$ cat src/rtl/nand_page_read_capture.sv
// NAND page read capture: waits out tWB and the R/B# busy/ready handshake, then
// strobes RE# once per byte and streams captured IO bytes on a valid/ready port.
module nand_page_read_capture #(
  parameter int PAGE_BYTES   = 2048,
  parameter int RE_LOW_CYC   = 2,
  parameter int RE_HIGH_CYC  = 2,
  parameter int TWB_CYC      = 4,
  parameter int BUSY_TIMEOUT = 65535
) (
  input  logic        clk,
  input  logic        rst,
  input  logic        start,
  input  logic [11:0] len,
  input  logic        rb_n,
  input  logic [7:0]  io_in,
  output logic        re_n,
  output logic [7:0]  data_out,
  output logic        data_valid,
  input  logic        data_ready,
  output logic        busy,
  output logic        done,
  output logic        timeout_err
);

  // Stream handshake: a byte transfers on every clk edge where data_valid and
  // data_ready are both 1; data_out/data_valid hold steady until that edge.

  localparam int CW = 17;

  typedef enum logic [2:0] {
    S_IDLE,
    S_WAIT_WB,
    S_WAIT_RDY,
    S_RE_LOW,
    S_RE_HIGH,
    S_FINISH
  } state_t;

  state_t        state;
  logic          rb_q1;
  logic          rb_s;
  logic          seen_low;
  logic [CW-1:0] cnt;
  logic [11:0]   remaining;
  logic [11:0]   len_clamped;

  assign len_clamped = (len > 12'(PAGE_BYTES)) ? 12'(PAGE_BYTES) : len;

  // R/B# is driven by the device with no relation to clk.
  always_ff @(posedge clk or posedge rst) begin
    if (rst) begin
      rb_q1 <= 1'b1;
      rb_s  <= 1'b1;
    end else begin
      rb_q1 <= rb_n;
      rb_s  <= rb_q1;
    end
  end

  always_ff @(posedge clk or posedge rst) begin
    if (rst) begin
      state       <= S_IDLE;
      re_n        <= 1'b1;
      data_out    <= 8'd0;
      data_valid  <= 1'b0;
      busy        <= 1'b0;
      done        <= 1'b0;
      timeout_err <= 1'b0;
      seen_low    <= 1'b0;
      cnt         <= '0;
      remaining   <= 12'd0;
    end else begin
      done        <= 1'b0;
      timeout_err <= 1'b0;
      if (data_valid && data_ready) data_valid <= 1'b0;

      case (state)
        S_IDLE: begin
          // A start coinciding with the previous read's done pulse is dropped.
          if (start && !done) begin
            remaining <= len_clamped;
            busy      <= 1'b1;
            cnt       <= '0;
            state     <= S_WAIT_WB;
          end
        end

        S_WAIT_WB: begin
          if (cnt == CW'(TWB_CYC - 1)) begin
            cnt      <= '0;
            seen_low <= 1'b0;
            state    <= S_WAIT_RDY;
          end else begin
            cnt <= cnt + 17'd1;
          end
        end

        S_WAIT_RDY: begin
          if (!rb_s) seen_low <= 1'b1;
          // Ready means a low-then-high sequence seen from inside this state.
          if (seen_low && rb_s) begin
            cnt <= '0;
            if (remaining == 12'd0) begin
              state <= S_FINISH;
            end else begin
              re_n  <= 1'b0;
              state <= S_RE_LOW;
            end
          end else if (cnt == CW'(BUSY_TIMEOUT - 1)) begin
            done        <= 1'b1;
            timeout_err <= 1'b1;
            busy        <= 1'b0;
            cnt         <= '0;
            state       <= S_IDLE;
          end else begin
            cnt <= cnt + 17'd1;
          end
        end

        S_RE_LOW: begin
          if (cnt == CW'(RE_LOW_CYC - 1)) begin
            re_n       <= 1'b1;
            data_out   <= io_in;
            data_valid <= 1'b1;
            remaining  <= remaining - 12'd1;
            cnt        <= '0;
            state      <= S_RE_HIGH;
          end else begin
            cnt <= cnt + 17'd1;
          end
        end

        S_RE_HIGH: begin
          if (cnt != CW'(RE_HIGH_CYC - 1)) cnt <= cnt + 17'd1;
          // Backpressure simply stretches RE# high until the byte is taken.
          if (cnt == CW'(RE_HIGH_CYC - 1) && (!data_valid || data_ready)) begin
            cnt <= '0;
            if (remaining == 12'd0) begin
              state <= S_FINISH;
            end else begin
              re_n  <= 1'b0;
              state <= S_RE_LOW;
            end
          end
        end

        S_FINISH: begin
          done  <= 1'b1;
          busy  <= 1'b0;
          state <= S_IDLE;
        end

        default: state <= S_IDLE;
      endcase
    end
  end

endmodule

$ cat config.mk
export PLATFORM = asap7
export DESIGN_NAME = nand_page_read_capture
export DESIGN_NICKNAME = d
export VERILOG_FILES = /design/src/rtl/nand_page_read_capture.sv
export SDC_FILE = /design/constraint.sdc
export NUM_CORES = 1
export LEC_CHECK = 0
export BUFFER_PORTS_ARGS = -buffer_cell BUFx2_ASAP7_75t_R
export CAP_MARGIN = 15
export CORE_UTILIZATION = 60
export CORNER = BC
export DETAILED_ROUTE_END_ITERATION = 7
export PLACE_DENSITY = 0.83
export SLEW_MARGIN = 20
export SYNTH_ARGS = -nofsm -noshare
export SYNTH_HDL_FRONTEND = slang
export SYNTH_SLANG_ARGS = --single-unit
$ cat constraint.sdc
# times in ps, capacitances in fF
create_clock -name clk -period 260 [get_ports clk]
set_input_delay 13 -clock clk [delete_from_list [all_inputs] [get_ports clk]]
set_output_delay 13 -clock clk [all_outputs]
set_load 1 [all_outputs]
==> results of run 1 <==
## through the flow
stage	std cells	power, W	hold slack (ps)	setup slack [ps]	cell area (um2)
after floorplan	399	0.00116	3.03	14.3	49.2
after global placement	499	0.00125	14.2	18.4	53.8
after detailed placement	499	0.00126	14.2	16.0	53.8
after CTS	539	0.00141	0.507	12.1	56.9
after global routing	540	0.00146	1.19	3.07	57.0
final	540	0.00142	0.611	9.83	57.0
## synth_stat cells, drive strengths merged
library cell / n
DFFASRHQN: 48
INV: 39
AO21: 26
NAND2: 24
NOR2: 23
BUF: 21
OA21: 21
AND2: 19
AND3: 17
OR3: 16
AOI21: 12
OA211: 12
OAI21: 12
AND4: 8
OR4: 8
AO211: 7
OR5: 7
OAI22: 6
AOI22: 5
OR2: 5
AO32: 4
NAND3: 4
AND5: 2
AO22: 2
NOR3: 2
OA22: 1
TIEHI: 1
## sequential cells by signal (all words and copies together), names as in the netlist
register	cells
cnt	17
rb_q1	1
re_n	1
state	3
remaining	12
seen_low	1
data_out	8
timeout_err	1
done	1
busy	1
rb_s	1
data_valid	1
## how the worst min path moves through the flow
stage | startpoint | endpoint | cells past startpoint
floorplan | rb_n | rb_q1$_DFF_PP1_ | 0
global placement | rb_n | rb_q1$_DFF_PP1_ | 1
finish | rst | data_out[4]$_DFFE_PP0P_ | 3
global route | rb_n | rb_q1$_DFF_PP1_ | 4
CTS | len[9] | remaining[9]$_DFFE_PP0P_ | 4
detailed placement | rb_n | rb_q1$_DFF_PP1_ | 1
## final cells by class
class | count | area, um2 | area share, %
clock buffer | 7 | 0.671 | 1.18
inverter | 39 | 1.71 | 2.99
multi-input combinational | 243 | 25.5 | 44.7
sequential | 48 | 18.2 | 31.9
tap | 64 | 1.87 | 3.27
tie | 48 | 2.10 | 3.68
timing repair buffer | 91 | 6.98 | 12.3
## per-layer routing
metal / vias to the layer above / wire length [um]
M1: 1440 / -
M2: 2046 / 321
M3: 254 / 506
M4: 35 / 81
M5: 0 / 37
M6: 0 / 0
M7: - / 0
## power groups by stage
stage	clock (W)	sequential (W)	combinational [W]
floorplan	0	0.000414	0.000743
global placement	0	0.000436	0.000815
detailed placement	0	0.000438	0.000825
CTS	0.000143	0.000430	0.000837
global route	0.000151	0.000438	0.000874
finish	0.000142	0.000431	0.000842
## logic make-up (layout without fill, tap and decap cells)
logic type / after synthesis / after routing / share of synthesized area [%]
AO/OA/AOI/OAI: 108 / 108 / 27.0
buffers and inverters: 60 / 137 / 7.27
AND/OR/NAND/NOR: 135 / 135 / 27.0
other: 1 / 48 / 0.0928
flip-flops: 48 / 48 / 38.6
## worst reg2reg max path, stage delays in order (launching register included)
cell	delay, ps
DFFASRHQNx1	60
INVx1	23
OR3x1	29
BUFx3	27
OR5x1	64
NAND2x1	19
OA21x2	18
## timing repair
action                    CTS  global route
gates resized for setup     0             0
hold buffers               33             1
hold endpoints to repair   21             1
==> metrics.md, run 1 <==
| Metric | Value |
|---|---|
| Syn Std Cell Area | between 40 and 50 um2 |
| Top cell type by total area after synthesis | DFFASRHQNx1 |
| # clock sinks | 48 |
| Worst Setup End Kind | flip-flop |
| ANT nets after route | 0 |
| Vias in the first global route | 3594 |
| Synthesized netlist cell count | between 300 and 400 |
| Pwr per Cell Area | around 25000 nW/um2 |
| Stages on worst setup path | 6 |
| Slowest CP cell | OR5x1 |
| Nets | between 500 and 600 |
| Drt initial violations | 99 |
| Die H | around 11 um |
| Switching pwr | about 0.00066 W |
| RSZ-0062 raised after global routing | no |
| Die footprint | approximately 120 um2 |
| DRC violations left | 0 |
| Clock root cell | BUFx2 |
| Last element of the critical path | data_out[7]$_DFFE_PP0P_ |
| Most frequent cells in the layout | BUFx2 (77), DFFASRHQNx1 (48), TIEHIx1 (48), INVx1 (39), AO21x1 (26) |
| Rows | 32 |
| Worst Setup Path Type | reg2reg |
| Antenna diodes | 0 |
| Busiest grt layer | M3 |
| Setup-failing EPs final | 0 |
| Worst R2R Setup Slack | 10 ps |
| Seq pwr share | a little under a third |
| Setup bufs post-CTS | 0 |
| Worst VDD drop | roughly 6.5 mV |
| Measured slew at the worst slew-check pin | ~120 ps |
| Mean Syn Cell Area | ~0.13 um2 |
| M4 Use GR | 1.84% |
| Final Hold Fails | 0 |
| TritonCTS clock tree | built |
| # IOs | 38 |
| M2 Usage GRT | 21.1% |
| Status | completed |
| GRT overflow | 0 |
| Clk_skew | 4.01 ps |
| Cts bufs inserted | 5 |
| Fraction of layout cells with a size suffix above 1 | roughly 34% |
| CP startpoint | state[2]$_DFFE_PP0P_ |
| Fillers | between 300 and 400 |
| Clock buffer depth | 2 |
| Post-route setup TNS | 0 ps |
| Min Clock Period, post-route | between 200 and 300 ps |
| Maxcap violations | 0 |
| CP bufs+invs | 2 |
| Critical path cell sequence | INVx1, OR3x1, BUFx3, OR5x1, NAND2x1, OA21x2 |
| Final period util | a little over nine tenths |
| Final-report max-slew violation count | 0 |
| Max incr delay on CP | about 64 ps |
| Post-synthesis sequential area ratio | 38.6% |
| Dpl hpwl | 680 um |
| Initial core utilization | between 60% and 70% |
| Via density | between 6 and 7 |
| First-pass GRT wire length | around 1600 um |
| WL final | around 950 um |
| Fmax | roughly 4000 MHz |
| Worst path top cell family by delay | simple AND/OR/NAND/NOR gates |
| Die Width | 10.9 um |
| Logic pwr share | around 60% |
| Arrival time worst endpoint | around 280 ps |
| Synthesized flop and latch total | between 40 and 50 |
| Reg2reg path depth | 6 |
| Pin count of the biggest net entering global routing | 49 |
| CTS H-tree lvls | 2 |
| GR Util M3 | about 22% |
| Top cells by area, synth | DFFASRHQNx1 (39%), AO21x1 (4.8%), OA21x2 (4.5%) |
| Clock latency on the worst-skew pair | 41 ps |
| Synth unique cells | 29 |
| First-pass DRT Iterations | 3 |
| Syn. warnings | 1 |
| Final GP Congestion | around 0.55 |
| Total track usage | around a tenth |
| Worst path required time | ~290 ps |
| Lkg Pwr | around 30 nW |
| Worst slew margin | between 60% and 70% |
| DR vias | ~3800 |
| Launch point of the worst reg-to-reg path | state[2]$_DFFE_PP0P_ |
| P_int | around 0.00076 W |
| # port buffers | 37 |
| Area growth from synthesis to final layout | 20.9% |
| Hold Crit Class | in2async |
| Power share of the clock group | 10.0% |
| Worst-path clk slew | between 30 and 40 ps |
| Core area | roughly 76 um2 |
| WL per Instance | approximately 1.8 um |
| Final Util | between 70% and 80% |
| Worst setup SP type | flip-flop |
| Crit Path Max Fanout | 16 |
| Reg2reg end | data_out[7]$_DFFE_PP0P_ |
| Switching part of the total | a little under half |
| Commonest non-fill, non-tap cell in the layout | BUFx2 |
| Yosys top cell area share | approximately two fifths |
Note: power is estimated with default switching activity, not from simulation.
==> run 2: changes to the inputs <==
- CORE_UTILIZATION: 60 -> 50
- PLACE_DENSITY: 0.83 -> 0.71
==> metrics.md, run 2 (same netlist as run 1, synthesis figures left out) <==
| Metric | Value |
|---|---|
| Status | completed |
| Biggest regs | cnt x17, remaining x12, data_out x8 |
| Multi-input gate area | 25.5 um2 (unchanged) |
| Reg with most FFs | cnt |
| Min Clock Period, post-route | 249 ps (-1.38 ps) |
| Worst VDD drop | 8.07 mV (+25%) |
| Antenna diodes | 0 (unchanged) |
| Crit Path Max Fanout | 11 (-5) |
| ANT nets after route | 0 (unchanged) |
| First-pass DRT Iterations | 4 (+1) |
| Clock root cell | BUFx2 |
| Clock buffer depth | 2 (unchanged) |
| Worst-path clk slew | 34 ps (+3 ps) |
| Die Width | 11.7 um (+7.8%) |
| DRC violations left | 0 (unchanged) |
| Fillers | 518 (+39%) |
| Final GP Congestion | 0.546 (-1.4%) |
| WL final | 927 um (-2.2%) |
| Cts bufs inserted | 5 (unchanged) |
| Lkg Pwr | 29.3 nW (+0.27%) |
| CTS Hold Buffers Added | 36 (+9.1%) |
| CP startpoint | cnt[5]$_DFFE_PP0P_ |
| Nets | 504 (+0.60%) |
| Worst slew margin | 68.5% (+5.1 points) |
| Worst setup SP type | flip-flop |
| Pwr per Cell Area | 24700 nW/um2 (-0.53%) |
| Measured slew at the worst slew-check pin | 101 ps (-16.4 ps) |
| Final-report max-slew violation count | 0 (unchanged) |
| Post-route cell area | 57.4 um2 (+0.77%) |
| Sequential Area | 18.2 um2 (unchanged) |
| Reg2reg path depth | 7 (+1) |
| Post_cts resized | 0 (unchanged) |
| # clock sinks | 48 (unchanged) |
| Fraction of layout cells with a size suffix above 1 | 34.8% (+0.55 points) |
| GRT overflow | 0 (unchanged) |
| Via density | 6.85 (-2.1%) |
| DR vias | 3765 (-0.26%) |
| Die H | 11.7 um (+7.8%) |
| Drt initial violations | 102 (+3.0%) |
| Clk_skew | 4.83 ps (+0.820 ps) |
| RSZ-0062 raised after global routing | no |
| Pin count of the biggest net entering global routing | 23 (-53%) |
| Max reg flops | 17 (unchanged) |
| Setup bufs post-CTS | 0 (unchanged) |
| Worst Setup Path Type | reg2reg |
| Hold depth | 4 |
| Launch point of the worst reg-to-reg path | cnt[5]$_DFFE_PP0P_ |
| Hold Crit Class | in2reg |
| Most frequent cells in the layout | BUFx2 (79), DFFASRHQNx1 (48), TIEHIx1 (48), INVx1 (39), AO21x1 (26) |
| Last element of the critical path | cnt[7]$_DFFE_PP0P_ |
| First-pass GRT wire length | 1580 um (+0.76%) |
| Area after DPL | 54.0 um2 (+0.33%) |
| Initial core utilization | 51.6% (-10 points) |
| Worst R2R Setup Slack | 11 ps (about the same) |
| Fmax | 4020 MHz (+0.56%) |
| # port buffers | 37 (unchanged) |
| Setup-failing EPs final | 0 (unchanged) |
| CTS H-tree lvls | 2 (unchanged) |
| Clock latency on the worst-skew pair | 43 ps (+2 ps) |
| Final period util | 95.7% (-0.53 points) |
| Dpl hpwl | 684 um (+0.68%) |
| Final Hold Fails | 0 (unchanged) |
| Core area | 91.3 um2 (+20%) |
| Total track usage | 8.62% (-1.3 points) |
| Worst path required time | 304 ps (+15 ps) |
| Arrival time worst endpoint | 293 ps (+14 ps) |
| Worst Setup End Kind | flip-flop |
| Vias in the first global route | 3548 (-1.3%) |
| TritonCTS clock tree | built |
| Rows | 35 (+9.4%) |
| Die footprint | 137 um2 (+16%) |
| Post-route setup TNS | 0 ps (unchanged) |
| Area growth from synthesis to final layout | 21.8% |
| WL per Instance | 1.69 um (-4.0%) |
| Commonest non-fill, non-tap cell in the layout | BUFx2 |
| Reg2reg end | cnt[7]$_DFFE_PP0P_ |
| Maxcap violations | 0 (unchanged) |
| # IOs | 38 (unchanged) |
-- run 2: cell count changes in the layout (fill, tap and decap cells not counted), sizes merged --
cell  delta
BUF      +2
INV      +2
-- run 2: area by class of cell --
class                      count  share of cell area [%]
multi-input combinational    243                    44.4
sequential                    48                    31.7
timing repair buffer          94                    12.5
tie                           48                    3.66
tap                           70                    3.55
inverter                      39                    2.97
clock buffer                   6                   0.939
clock inverter                 2                   0.305
-- run 2: layer usage --
metal	global-route usage, %	vias up	routed length (um)
M1	-	1447	-
M2	19.7	2079	350
M3	18.4	200	481
M4	1.35	35	68
M5	2.25	4	26
M6	0	0	0
M7	0	-	0
-- run 2: critical path, stage by stage, from the launching register on --
cell,delay [ps]
DFFASRHQNx1,61
OR2x2,30
OR5x1,33
OR3x1,24
AO21x1,27
BUFx3,26
OA211x2,25
OR3x1,20
-- run 2: where the power goes --
part	internal [W]	switching, W	total, W
Sequential	0.000334	0.000100	0.000434
Clock	0.0000496	0.0000946	0.000144
Combinational	0.000365	0.000475	0.000841
Total	0.000749	0.000670	0.00142
-- run 2: stage by stage --
step	instances	util, %	hold WS, ps	total power (W)	setup slack [ps]
floorplan	399	-	3.03	0.00116	14.3
global route	550	62.9	1.48	0.00147	5.15
global placement	505	59.1	14.3	0.00125	20.3
CTS	549	62.8	1.07	0.00141	13.4
finish	550	62.9	4.59	0.00142	11.2
detailed placement	505	59.1	14.4	0.00126	15.6
-- run 2: worst min-delay path by stage --
stage	from	endpoint	slack [ps]
after floorplan	rb_n	rb_q1$_DFF_PP1_	3
after global placement	rb_n	rb_q1$_DFF_PP1_	14
after detailed placement	rb_n	rb_q1$_DFF_PP1_	14
after CTS	rb_n	rb_q1$_DFF_PP1_	1
after global routing	len[8]	remaining[8]$_DFFE_PP0P_	1
final	len[1]	remaining[1]$_DFFE_PP0P_	5
==> run 3: changes to the inputs <==
- RECOVER_POWER: not set -> 50
==> metrics.md, run 3 (same netlist as run 1, synthesis figures left out) <==
| Metric | Value |
|---|---|
| Pin count of the biggest net entering global routing | 23 (unchanged) |
| Lkg Pwr | 29.2 nW (-0.37%) |
| Dpl ws | 15.6 ps (unchanged) |
| Fillers | 520 (+0.39%) |
| Wl on M2 | 350 um (unchanged) |
| Setup-failing EPs final | 0 (unchanged) |
| Nets | 504 (unchanged) |
| Final std cells w/o fill | 550 (unchanged) |
| Total track usage | 8.62% (unchanged) |
| Pwr per Cell Area | 24700 nW/um2 (+0.11%) |
| Post-route setup TNS | 0 ps (unchanged) |
| Post_cts resized | 0 (unchanged) |
| Final period util | 95.7% (about the same) |
| Reg with most FFs | cnt |
| # port buffers | 37 (unchanged) |
| Die H | 11.7 um (unchanged) |
| Post-route cell area | 57.3 um2 (-0.15%) |
| TritonCTS clock tree | built |
| Worst Setup Path Type | reg2reg |
| Worst VDD drop | 8.07 mV (about the same) |
| Dpl hpwl | 684 um (unchanged) |
| Die Width | 11.7 um (unchanged) |
| WL per Instance | 1.69 um (unchanged) |
| Worst path required time | 304 ps (about the same) |
| Area growth from synthesis to final layout | 21.7% |
| Min Clock Period, post-route | 249 ps (+0.0316 ps) |
| First-pass DRT Iterations | 4 (unchanged) |
| PnR worst setup slack | 11.2 ps (-0.0316 ps) |
| Wire length on M4 | 68 um (unchanged) |
| Core area | 91.3 um2 (unchanged) |
| Area after DPL | 54.0 um2 (unchanged) |
| Via density | 6.85 (+0.13%) |
| RSZ-0062 raised after global routing | no |
| Worst Setup End Kind | flip-flop |
| Final-report max-slew violation count | 0 (unchanged) |
| Status | completed |
| Rows | 35 (unchanged) |
| Clock latency on the worst-skew pair | 43 ps (about the same) |
| Worst slew margin | 70.2% (+1.7 points) |
| WHS | 4.59 ps (unchanged) |
| Hold Crit Class | in2reg |
| Final Hold Fails | 0 (unchanged) |
| GRT overflow | 0 (unchanged) |
| Fmax | 4020 MHz (about the same) |
| Crit Path Max Fanout | 11 (unchanged) |
| Commonest non-fill, non-tap cell in the layout | BUFx2 |
| Fraction of layout cells with a size suffix above 1 | 34.8% (unchanged) |
| Clock buffer depth | 2 (unchanged) |
| Cts bufs inserted | 5 (unchanged) |
| Antenna diodes | 0 (unchanged) |
| DRC violations left | 0 (unchanged) |
| Placed Cells | 505 (unchanged) |
| ANT nets after route | 0 (unchanged) |
| Worst-path clk slew | 34 ps (about the same) |
| Arrival time worst endpoint | 293 ps (about the same) |
| CTS H-tree lvls | 2 (unchanged) |
| Most frequent cells in the layout | BUFx2 (81), DFFASRHQNx1 (48), TIEHIx1 (48), INVx1 (39), AO21x1 (26) |
| First-pass GRT wire length | 1580 um (unchanged) |
| WL final | 927 um (unchanged) |
| Drt initial violations | 102 (unchanged) |
| Biggest regs | cnt x17, remaining x12, data_out x8 |
| # clock sinks | 48 (unchanged) |
| CTS Hold Buffers Added | 36 (unchanged) |
| Vias in the first global route | 3548 (unchanged) |
| M3 wire length | 482 um (+0.21%) |
| Max reg flops | 17 (unchanged) |
| Maxcap violations | 0 (unchanged) |
| Clk_skew | 4.79 ps (-0.0445 ps) |
| DR vias | 3770 (+0.13%) |
| Worst setup SP type | flip-flop |
| Clock root cell | BUFx2 |
| Final GP Congestion | 0.546 (unchanged) |
| Measured slew at the worst slew-check pin | 95.4 ps (-5.43 ps) |
| # IOs | 38 (unchanged) |
| Setup bufs post-CTS | 0 (unchanged) |
| Initial core utilization | 51.6% (unchanged) |
| Die footprint | 137 um2 (unchanged) |
[run 3: cell count changes in the layout (fill, tap and decap cells not counted)]
cell / before / now
BUFx2: 79 / 81
BUFx3: 19 / 18
BUFx6f: 1 / 0
[run 3: path summary, 6_finish.rpt]
check	from	endpoint	slack [ps]	cells after the start
min in group asynchronous	rst	cnt[1]$_DFFE_PP0P_	8	4
worst min-delay path	len[1]	remaining[1]$_DFFE_PP0P_	5	4
worst max-delay path	cnt[5]$_DFFE_PP0P_	cnt[7]$_DFFE_PP0P_	11	7
worst max register to register	cnt[5]$_DFFE_PP0P_	cnt[7]$_DFFE_PP0P_	11	7
worst min register to register	rb_q1$_DFF_PP1_	rb_s$_DFF_PP1_	32	1
max in group asynchronous	rst	rb_s$_DFF_PP1_	151	5
[run 3: worst max-delay path: stages (launching register included)]
cell         delay [ps]
DFFASRHQNx1          61
OR2x2                30
OR5x1                33
OR3x1                24
AO21x1               27
BUFx3                26
OA211x2              25
OR3x1                20
[run 3: power breakdown]
group          switching, W  internal, W
clock network     0.0000945    0.0000496
registers          0.000100     0.000334
logic              0.000475     0.000365
total              0.000670     0.000748
[run 3: layout make-up]
type / instances / area [um2] / share of cell area (%)
multi-input combinational: 243 / 25.5 / 44.4
sequential: 48 / 18.2 / 31.7
timing repair buffer: 94 / 7.12 / 12.4
tie: 48 / 2.10 / 3.66
tap: 70 / 2.04 / 3.56
inverter: 39 / 1.71 / 2.97
clock buffer: 6 / 0.539 / 0.941
clock inverter: 2 / 0.175 / 0.305
[run 3: metrics by stage]
step | utilization (%) | total power, W
after global placement | 59.1 | 0.00125
after CTS | 62.8 | 0.00141
after global routing | 62.8 | 0.00147
final | 62.8 | 0.00142
after detailed placement | 59.1 | 0.00126
after floorplan | - | 0.00116
[run 3: routing by layer]
| layer | global-route usage, % | part of all wire [%] |
|---|---|---|
| M7 | 0 | 0 |
| M5 | 2.25 | 2.8 |
| M6 | 0 | 0 |
| M4 | 1.35 | 7.3 |
| M3 | 18.4 | 52 |
| M2 | 19.7 | 38 |
